## config.mk

```make
export PLATFORM = asap7
export DESIGN_NAME = motor_sequencer_flat
export DESIGN_NICKNAME = d
export VERILOG_FILES = /design/src/rtl/motor_sequencer_if.sv /design/src/rtl/motor_sequencer.sv /design/src/flat_wrapper.sv
export SDC_FILE = /design/constraint.sdc
export NUM_CORES = 1
export LEC_CHECK = 0
export BUFFER_PORTS_ARGS = -buffer_cell BUFx2_ASAP7_75t_R
export CAP_MARGIN = 0
export CORE_MARGIN = 1
export CORE_UTILIZATION = 45
export CORNER = BC
export DETAILED_ROUTE_END_ITERATION = 8
export SKIP_LAST_GASP = 1
export SLEW_MARGIN = 20
export SYNTH_ARGS = -nofsm -noshare
export SYNTH_HDL_FRONTEND = slang
export SYNTH_SLANG_ARGS = --single-unit
```

## constraint.sdc

```tcl
# times in ps, capacitances in fF
create_clock -name clk -period 420 [get_ports clk]
set_input_delay 0 -clock clk [delete_from_list [all_inputs] [get_ports clk]]
set_output_delay 0 -clock clk [all_outputs]
set_load 1 [all_outputs]
```

## src/rtl/motor_sequencer_if.sv

```systemverilog
// Control/status bundle between the user/limit-switch side and the motor sequencer.
interface motor_sequencer_if;
    logic activate;
    logic up_limit;
    logic dn_limit;
    logic fault_clr;
    logic obstacle;
    logic motor_up;
    logic motor_dn;
    logic busy;
    logic fault;

    // Command/sensor side: drives the inputs and observes the drive/status outputs
    modport master (
        output activate, up_limit, dn_limit, fault_clr, obstacle,
        input  motor_up, motor_dn, busy, fault
    );

    // Sequencer side
    modport slave (
        input  activate, up_limit, dn_limit, fault_clr, obstacle,
        output motor_up, motor_dn, busy, fault
    );
endinterface

```

## src/rtl/motor_sequencer.sv

```systemverilog
// Supervisory up/down motor sequencer: press-to-start/stop, dead-time before every
// start or reversal, travel timeout with latched fault, mutually exclusive drives.
// Optional macro OBSTACLE_REVERSE_EN: obstacle during a downward run reverses the
// motor after dead-time; obstacle during an upward run stops it.
module motor_sequencer #(
    parameter int unsigned DEAD_CYC    = 4,
    parameter int unsigned TIMEOUT_CYC = 1000,
    parameter int unsigned CNT_W       = 16
) (
    input  logic               clk,
    input  logic               rst_n,
    motor_sequencer_if.slave   bus
);

    typedef enum logic [2:0] {
        ST_IDLE   = 3'd0,
        ST_DEAD   = 3'd1,
        ST_RUN_UP = 3'd2,
        ST_RUN_DN = 3'd3,
        ST_FAULT  = 3'd4
    } state_t;

    typedef enum logic {
        DIR_DN = 1'b0,
        DIR_UP = 1'b1
    } dir_t;

    localparam logic [CNT_W-1:0] DEAD_LOAD = CNT_W'(DEAD_CYC);
    localparam logic [CNT_W-1:0] RUN_LAST  = CNT_W'(TIMEOUT_CYC - 1);

    state_t           state, state_nxt;
    dir_t             last_dir, last_dir_nxt;
    dir_t             target, target_nxt;
    logic [CNT_W-1:0] dead_cnt, dead_cnt_nxt;
    logic [CNT_W-1:0] run_cnt, run_cnt_nxt;
    logic             act_q;
    logic             act_pulse_c;
    logic             both_limits_c;
    logic             motor_up_q, motor_dn_q, busy_q, fault_q;

    assign act_pulse_c   = bus.activate & ~act_q;
    assign both_limits_c = bus.up_limit & bus.dn_limit;

    // State, counters, direction memory and registered Moore outputs
    always_ff @(posedge clk) begin
        if (!rst_n) begin
            state      <= ST_IDLE;
            last_dir   <= DIR_DN;
            target     <= DIR_DN;
            dead_cnt   <= '0;
            run_cnt    <= '0;
            act_q      <= 1'b0;
            motor_up_q <= 1'b0;
            motor_dn_q <= 1'b0;
            busy_q     <= 1'b0;
            fault_q    <= 1'b0;
        end else begin
            state      <= state_nxt;
            last_dir   <= last_dir_nxt;
            target     <= target_nxt;
            dead_cnt   <= dead_cnt_nxt;
            run_cnt    <= run_cnt_nxt;
            act_q      <= bus.activate;
            motor_up_q <= (state_nxt == ST_RUN_UP);
            motor_dn_q <= (state_nxt == ST_RUN_DN);
            busy_q     <= (state_nxt == ST_DEAD) || (state_nxt == ST_RUN_UP) ||
                          (state_nxt == ST_RUN_DN);
            fault_q    <= (state_nxt == ST_FAULT);
        end
    end

    // Next-state, counter and direction decisions
    always_comb begin
        state_nxt    = state;
        last_dir_nxt = last_dir;
        target_nxt   = target;
        dead_cnt_nxt = dead_cnt;
        run_cnt_nxt  = run_cnt;
        unique case (state)
            ST_IDLE: begin
                if (both_limits_c) begin
                    state_nxt = ST_FAULT;
                end else if (act_pulse_c) begin
                    state_nxt    = ST_DEAD;
                    dead_cnt_nxt = DEAD_LOAD;
                    if (bus.up_limit)      target_nxt = DIR_DN;
                    else if (bus.dn_limit) target_nxt = DIR_UP;
                    else                   target_nxt = (last_dir == DIR_UP) ? DIR_DN : DIR_UP;
                end
            end
            ST_DEAD: begin
                dead_cnt_nxt = dead_cnt - CNT_W'(1);
                if (act_pulse_c) begin
                    state_nxt = ST_IDLE;
                end else if (dead_cnt == CNT_W'(1)) begin
                    state_nxt   = (target == DIR_UP) ? ST_RUN_UP : ST_RUN_DN;
                    run_cnt_nxt = '0;
                end
            end
            ST_RUN_UP: begin
                run_cnt_nxt = run_cnt + CNT_W'(1);
                if (bus.up_limit) begin
                    state_nxt    = ST_IDLE;
                    last_dir_nxt = DIR_UP;
`ifdef OBSTACLE_REVERSE_EN
                end else if (bus.obstacle) begin
                    state_nxt    = ST_IDLE;
                    last_dir_nxt = DIR_UP;
`endif
                end else if (act_pulse_c) begin
                    state_nxt    = ST_IDLE;
                    last_dir_nxt = DIR_UP;
                end else if (run_cnt == RUN_LAST) begin
                    state_nxt = ST_FAULT;
                end
            end
            ST_RUN_DN: begin
                run_cnt_nxt = run_cnt + CNT_W'(1);
                if (bus.dn_limit) begin
                    state_nxt    = ST_IDLE;
                    last_dir_nxt = DIR_DN;
`ifdef OBSTACLE_REVERSE_EN
                end else if (bus.obstacle) begin
                    state_nxt    = ST_DEAD;
                    target_nxt   = DIR_UP;
                    dead_cnt_nxt = DEAD_LOAD;
`endif
                end else if (act_pulse_c) begin
                    state_nxt    = ST_IDLE;
                    last_dir_nxt = DIR_DN;
                end else if (run_cnt == RUN_LAST) begin
                    state_nxt = ST_FAULT;
                end
            end
            ST_FAULT: begin
                if (bus.fault_clr && !both_limits_c) state_nxt = ST_IDLE;
            end
            default: state_nxt = ST_IDLE;
        endcase
    end

    assign bus.motor_up = motor_up_q;
    assign bus.motor_dn = motor_dn_q;
    assign bus.busy     = busy_q;
    assign bus.fault    = fault_q;

endmodule

```

## src/flat_wrapper.sv

```systemverilog
// flat-port wrapper written by rule: the top's interface ports become plain ports
module motor_sequencer_flat 
#(
    parameter int unsigned DEAD_CYC    = 4,
    parameter int unsigned TIMEOUT_CYC = 1000,
    parameter int unsigned CNT_W       = 16
)
  (clk, rst_n, bus_activate, bus_up_limit, bus_dn_limit, bus_fault_clr, bus_obstacle, bus_motor_up, bus_motor_dn, bus_busy, bus_fault);
  motor_sequencer_if bus_i ();
  input  logic clk;
  input  logic rst_n;
  input wire logic [$bits(bus_i.activate)-1:0] bus_activate;
  input wire logic [$bits(bus_i.up_limit)-1:0] bus_up_limit;
  input wire logic [$bits(bus_i.dn_limit)-1:0] bus_dn_limit;
  input wire logic [$bits(bus_i.fault_clr)-1:0] bus_fault_clr;
  input wire logic [$bits(bus_i.obstacle)-1:0] bus_obstacle;
  output wire logic [$bits(bus_i.motor_up)-1:0] bus_motor_up;
  output wire logic [$bits(bus_i.motor_dn)-1:0] bus_motor_dn;
  output wire logic [$bits(bus_i.busy)-1:0] bus_busy;
  output wire logic [$bits(bus_i.fault)-1:0] bus_fault;
  assign bus_i.activate = bus_activate;
  assign bus_i.up_limit = bus_up_limit;
  assign bus_i.dn_limit = bus_dn_limit;
  assign bus_i.fault_clr = bus_fault_clr;
  assign bus_i.obstacle = bus_obstacle;
  assign bus_motor_up = bus_i.motor_up;
  assign bus_motor_dn = bus_i.motor_dn;
  assign bus_busy = bus_i.busy;
  assign bus_fault = bus_i.fault;
  motor_sequencer #(.DEAD_CYC(DEAD_CYC), .TIMEOUT_CYC(TIMEOUT_CYC), .CNT_W(CNT_W)) u_core (.clk(clk), .rst_n(rst_n), .bus(bus_i));
endmodule
```

# After elaboration in Yosys (flattened, before gate mapping)
# Cells that the tools add are included.
# W data, S select, Z words.
# totals
register_bits	42
inputBits	7
out_inout_bits	4
wordCells	70
# classes
addsub	2
n_eq_ne	16
n_mux	25
n_bitwise	4
reduce_logical	13
# op_table
op	count
$mux W16	4
$pmux W16 S2	2
$mux W3	9
$add A16 B1 Y16 const B	1
$eq A16 B1 Y1 const B	1
$eq A16 B10 Y1 const B	1
$sub A16 B1 Y16 const B	1
$pmux W3 S5	1
$eq A3 B2 Y1 const B	4
$reduce_and A3 Y1	4
$mux W1	8
$eq A3 B1 Y1 const B	2
$eq A3 B3 Y1 const B	2
$ne A3 B2 Y1 const B	2
$reduce_bool A2 Y1	3
$ne A2 B1 Y1 const B	2
$ne A2 B2 Y1 const B	2
$logic_not A3 Y1	1
$and A1 B1 Y1	2
$logic_or A1 B1 Y1	2
$not A1 Y1	2
$pmux W1 S2	1
$reduce_or A2 Y1	1
$logic_and A1 B1 Y1	1
$logic_not A1 Y1	1

# Depth between registers and ports, before layout
# Gate-level depths: netlist of run 1.
# logic_depth
depth_word	8
ltp_mapped	7
mapped_depth_nobuf	5

# Least setup slack after synthesis of run 1
# OpenSTA, ideal clock, no wires.
# synth_timing
path_kind	flip-flop to flip-flop
from	register u_core.dead_cnt[8]
to	register u_core.run_cnt[8]
arrival_ps	198.5
slack_ps	206.3
path_stages_with_launch	8
period_less_slack_ps	213.7
cell_sequence	DFFHQNx1 > AND4x1 > AND4x1 > BUFx2 > AOI21x1 > BUFx3 > OR5x1 > AOI21x1
# synth_between
elab_chain_len	3
# synth_lines
item	line_no	rtl
from (decl)	motor_sequencer.sv:34	logic [CNT_W-1:0] dead_cnt, dead_cnt_nxt;
from (signal assigned)	motor_sequencer.sv:61	dead_cnt <= dead_cnt_nxt;
$eq A16 B1 Y1	motor_sequencer.sv:95	end else if (dead_cnt == CNT_W'(1)) begin
$ne A2 B1 Y1 (no line)	-	
$reduce_and A3 Y1 (no line)	-	
to (signal assigned)	motor_sequencer.sv:62	run_cnt <= run_cnt_nxt;
to (decl)	motor_sequencer.sv:35	logic [CNT_W-1:0] run_cnt, run_cnt_nxt;
# No other way between the ends.
# A chain may end at the register's enable or synchronous reset.

# Final worst setup path of run 1
# layout_timing
from	register u_core.dead_cnt[8]
to	register u_core.run_cnt[9]
# The elaborated chain is that of the path after synthesis.

==> out/qor.txt, run 1 <==
first-pass GRT wire length - 842 um
CTS resizes - 0
Pre-antenna DRT Iters - 3
post-route ant nets - 0
Hold WS - 1.95 ps
largest vdd supply drop - 1880 uV
Die Height - 10.3 um
Hold Vio Cnt, Final - 0
synthesized area - 31.0 um2
Static Leak - 20.2 nW
min cycle time layout - 266 ps
via count - 2,034
fmax - 3750 MHz
Final setup violation count - 0
fin. max-slew vios - 0
Setup Buffers After CTS - 0
nets@finish - 249
crit share post-route - 0.634
share of synthesized registers carrying an async set or reset - 0
Worst-path clk slew - 27 ps
gp weighted congestion - 0.505
Crit path required time - 451 ps
Via density - 6.71
MaxCap Viol Count - 0
syn_area_per_cell - 0.134 um2
clock skew - 3.76 ps
Storage cell area - 12.0 um2
Residual DRC - 0
Synth warnings - 1
status - complete, no violations
largest net degree at the start of global routing - 26
row count - 30
WL/cell - 1.60 um
ant diodes - 0
setup_tns - 0 ps
Top Family by Delay on Critical Path - simple AND/OR/NAND/NOR gates
unrepaired setup endpoints after global routing - false
final wirelength - 486 um
Slew HR - 0.603
Yosys cell types - 29
Syn Inst Count - 231
commonest non-fill, non-tap cell in the layout - DFFHQNx1
Worst-Skew Late Latency - 40 ps
Die Wd - 10.3 um
ys flop type - DFFHQNx1
PwrDens - 8860 nW/um2
multi-input logic area - 17.4 um2
DP HPWL - 336 um
core box area - 66.9 um2
Initial DRC Count - 19
grt ovf - 0
worst hold-check path type - in -> reg
Slowest-stage cell, CP - DFFHQNx1
synth-to-layout area growth - 8.92%
CP Cell Sequence - AND4x1, AND4x1, AOI21x1, OR3x4, AOI21x1
worst slack at placement - 155 ps
Die ar. - 106 um2
Setup crit start kind - flip-flop
total CTS buffers - 5
GRT Total Usage - 0.0591
commonest non-fill, non-tap cells in the layout - DFFHQNx1 (41), BUFx2 (20), INVx1 (19), AND3x1 (17), OA21x2 (17)
crit path DAT - 297 ps
Worst Setup End Kind - flip-flop
CP Buf/Inv Count - 0
H-tree level count - 2
Clock Tree Root - BUFx2
critical path's largest stage delay - 56 ps
Initial Util - 0.464
Seq cells post-synth - 41
Final WS setup - 154 ps
hold buffers post-CTS - 6
FILL cells - 367
Clock Path Buffers - 2
post-synthesis sequential area ratio - 0.385
CTS tree - built
CTS Sinks - 41
Worst Max-Slew Pin Slew - 127 ps
Post-Syn Nets - 238
Max Fanout on Critical Path - 20
proportion of layout cells with a drive suffix above 1 - 0.296
# port buffers - 9
# IOs - 11
WS Path Type - reg -> reg
Final Util - 0.505
number of global-route vias before repair - 1,884
[final timing paths]
| check | cells past startpoint | start | slack [ps] | to |
|---|---|---|---|---|
| worst max-delay path | 5 | u_core.dead_cnt[8] | 154 | u_core.run_cnt[9] |
| worst min-delay path | 5 | bus_up_limit | 2 | u_core.bus.fault |
| worst max register to register | 5 | u_core.dead_cnt[8] | 154 | u_core.run_cnt[9] |
| worst min register to register | 1 | u_core.run_cnt[8] | 40 | u_core.run_cnt[8] |
[state kept, by name, indices dropped and copies added (netlist names)]
register,cells
u_core.state,2
u_core.dead_cnt,16
u_core.last_dir,1
u_core.bus.motor_up,1
u_core.bus.motor_dn,1
u_core.act_q,1
u_core.bus.fault,1
u_core.run_cnt,16
u_core.target,1
u_core.bus.busy,1
[cell type report]
type,count,area share
multi-input combinational,160,0.513
sequential,41,0.354
tap,60,0.0517
timing repair buffer,15,0.0323
clock buffer,8,0.0246
inverter,19,0.0246
[worst reg2reg max path, stage delays in order (launching register included)]
cell and delay [ps]:
DFFHQNx1 56, AND4x1 34, AND4x1 44, AOI21x1 56, OR3x4 59, AOI21x1 10
[report_power, final]
| part | switching, mW | leakage, nW | internal [mW] | total, mW |
|---|---|---|---|---|
| combinational | 0.0247 | 12.9 | 0.0210 | 0.0457 |
| clock | 0.0486 | 0.620 | 0.0436 | 0.0922 |
| sequential | 0.00652 | 6.74 | 0.155 | 0.162 |
[stage by stage]
stage | instances | instance area, um2 | power, mW
global placement | 289 | 32.5 | 0.212
finish | 303 | 33.8 | 0.300
global route | 303 | 33.8 | 0.310
CTS | 303 | 33.8 | 0.302
detailed placement | 289 | 32.5 | 0.212
floorplan | 231 | 31.0 | 0.207
[cells in the mapped netlist, types with 6 or more instances]
cell | number | area [um2]
INVx1 | 19 | 0.831
DFFHQNx1 | 41 | 12.0
AOI21x1 | 8 | 0.933
OR5x1 | 7 | 0.816
AO21x1 | 8 | 0.700
AND4x1 | 11 | 1.12
NOR2x1 | 7 | 0.612
AND2x2 | 13 | 1.14
OA211x2 | 6 | 0.700
AOI211x1 | 8 | 1.40
AND3x1 | 17 | 1.49
OAI21x1 | 10 | 1.17
BUFx2 | 8 | 0.583
NAND2x1 | 11 | 0.962
OR3x1 | 13 | 1.14
OA21x2 | 17 | 1.74
[routing by layer]
metal,track usage,vias up,wire length (um)
M3,0.101,66,211
M2,0.154,1098,239
M6,0,0,0
M5,0.0136,0,7
M7,0,-,0
M1,-,860,-
M4,0.0202,10,28
[kinds of logic after synthesis]
logic type                count (synthesis)  share of synthesized area
and+or+nand+nor                          96                      0.301
buffers and inverters                    30                     0.0559
xor gates and xnor gates                  2                     0.0103
DFF                                      41                      0.385
AOI/OAI and AO/OA                        62                      0.248
Power figures use the tool's default switching activity.
==> run 2: changes to the inputs <==
==> constraint.sdc (replaced) <==
# times in ps, capacitances in fF
create_clock -name clk -period 250 [get_ports clk]
set_input_delay 0 -clock clk [delete_from_list [all_inputs] [get_ports clk]]
set_output_delay 0 -clock clk [all_outputs]
set_load 1 [all_outputs]
==> run 2 against run 1 <==
  * Utilization rose by 0.72 points
  * Register-to-register slack got worse by 120 ps
  * Clock power rose by 29%
  * Cell count rose by 2.3%
  * Setup slack got worse by 120 ps
  * Design area rose by 1.4%
  * Count of clock-buffer cells in the layout fell by 1
==> out/qor.txt, run 2 (synthesis gave the netlist of run 1 again) <==
ant diodes - 0
proportion of layout cells with a drive suffix above 1 - 0.316
Critical R2R Launch - u_core.dead_cnt[4]
largest registers - u_core.dead_cnt x16, u_core.run_cnt x16, u_core.state x2
commonest non-fill, non-tap cells in the layout - DFFHQNx1 (41), BUFx2 (21), INVx1 (19), AND3x1 (17), OA21x2 (17)
Clock Tree Root - BUFx2
CTS tree - built
Initial DRC Count - 42
crit share post-route - 0.866
setup_tns - 0 ps
unrepaired setup endpoints after global routing - false
Setup Buffers After CTS - 0
WHS Path Cells - 5
final wirelength - 511 um
crit path DAT - 249 ps
Setup crit start kind - flip-flop
Pre-antenna DRT Iters - 3
final instance area - 34.3 um2
Clock Path Buffers - 2
commonest non-fill, non-tap cell in the layout - DFFHQNx1
Residual DRC - 0
Die Height - 10.3 um
fin. max-slew vios - 0
critical path's largest stage delay - 50 ps
via count - 2,108
Hold WS - 4.49 ps
Worst-path clk slew - 26 ps
hold path endpoint - u_core.bus.fault
Crit path required time - 282 ps
row count - 30
CTS Sinks - 41
PwrDens - 13,800 nW/um2
synth-to-layout area growth - 10.5%
core box area - 66.9 um2
Pwr Total - 472 uW
Top Family by Delay on Critical Path - simple AND/OR/NAND/NOR gates
largest net degree at the start of global routing - 26
status - complete, no violations
Worst-Skew Late Latency - 40 ps
Max Fanout on Critical Path - 15
CTS resizes - 0
Hold Vio Cnt, Final - 0
Slowest-stage cell, CP - DFFHQNx1
DP HPWL - 362 um
post-route ant nets - 0
Die ar. - 106 um2
WS Path Type - reg -> reg
fmax - 4620 MHz
first-pass GRT wire length - 865 um
Worst Max-Slew Pin Slew - 84.9 ps
min cycle time layout - 216 ps
setup slack, reg-to-reg - 34 ps
GRT Total Usage - 0.0613
Hold Crit Start - bus_up_limit
Via density - 6.80
MaxCap Viol Count - 0
depth of the worst register-to-register path - 6
Worst Setup End Kind - flip-flop
worst hold-check path type - in -> reg
Slew HR - 0.735
Static Leak - 21.0 nW
Initial Util - 0.464
grt ovf - 0
placed cell areas - 33.3 um2
largest vdd supply drop - 3440 uV
Crit Reg-Reg Endpoint - u_core.run_cnt[5]
number of global-route vias before repair - 1,926
hold buffers post-CTS - 6
CP Cell Sequence - AND3x1, AND5x1, AOI21x1, BUFx3, OAI21x1, OA211x2
nets@finish - 257
FILL cells - 362
CP Buf/Inv Count - 1
# IOs - 11
Die Wd - 10.3 um
Final setup violation count - 0
total CTS buffers - 5
# port buffers - 9
WL/cell - 1.65 um
H-tree level count - 2
gp weighted congestion - 0.512
clock skew - 3.87 ps
run 2: final cells by class:
class / count / area [um2] / share of cell area
clock buffers: 7 / 0.554 / 0.0162
well taps: 60 / 1.75 / 0.0510
multi-input cells: 160 / 17.4 / 0.506
flip-flops and latches: 41 / 12.0 / 0.349
inverters: 19 / 0.831 / 0.0242
repair buffers: 23 / 1.85 / 0.0540
run 2: worst register-to-register path, delay by kind of cell (launching register included):
kind / cells / stage delay, ps
buffers and inverters: 1 / 33
AND/OR/NAND/NOR: 2 / 64
AO/OA/AOI/OAI: 3 / 63
flip-flops: 1 / 50
run 2: per-layer routing:
| metal | wire (um) | share of wire | track usage |
|---|---|---|---|
| M7 | 0 | 0 | 0 |
| M6 | 0 | 0 | 0 |
| M5 | 7 | 0.014 | 0.0125 |
| M4 | 32 | 0.063 | 0.0213 |
| M3 | 231 | 0.45 | 0.108 |
| M2 | 240 | 0.47 | 0.157 |
run 2: worst max-delay path by stage:
| stage | start | to | slack (ps) | cells after the start |
|---|---|---|---|---|
| CTS | u_core.dead_cnt[10] | u_core.run_cnt[5] | 33 | 6 |
| global placement | u_core.dead_cnt[10] | u_core.run_cnt[5] | 31 | 6 |
| finish | u_core.dead_cnt[4] | u_core.run_cnt[5] | 34 | 6 |
| detailed placement | u_core.dead_cnt[10] | u_core.run_cnt[5] | 31 | 6 |
| global route | u_core.dead_cnt[10] | u_core.run_cnt[5] | 24 | 6 |
| floorplan | u_core.dead_cnt[8] | u_core.run_cnt[8] | 36 | 7 |
run 2: stage by stage:
step	std cells	util	setup WS [ps]
6_report	310	0.512	33.6
4_1_cts	310	0.512	32.9
2_1_floorplan	231	-	36.3
5_1_grt	310	0.512	24.4
3_5_place_dp	297	0.498	30.8
3_3_place_gp	297	0.498	30.9
run 2: power by group:
part | total [mW] | internal [mW] | switching [mW]
clock | 0.119 | 0.0418 | 0.0775
sequential | 0.270 | 0.261 | 0.00968
combinational | 0.0827 | 0.0385 | 0.0442
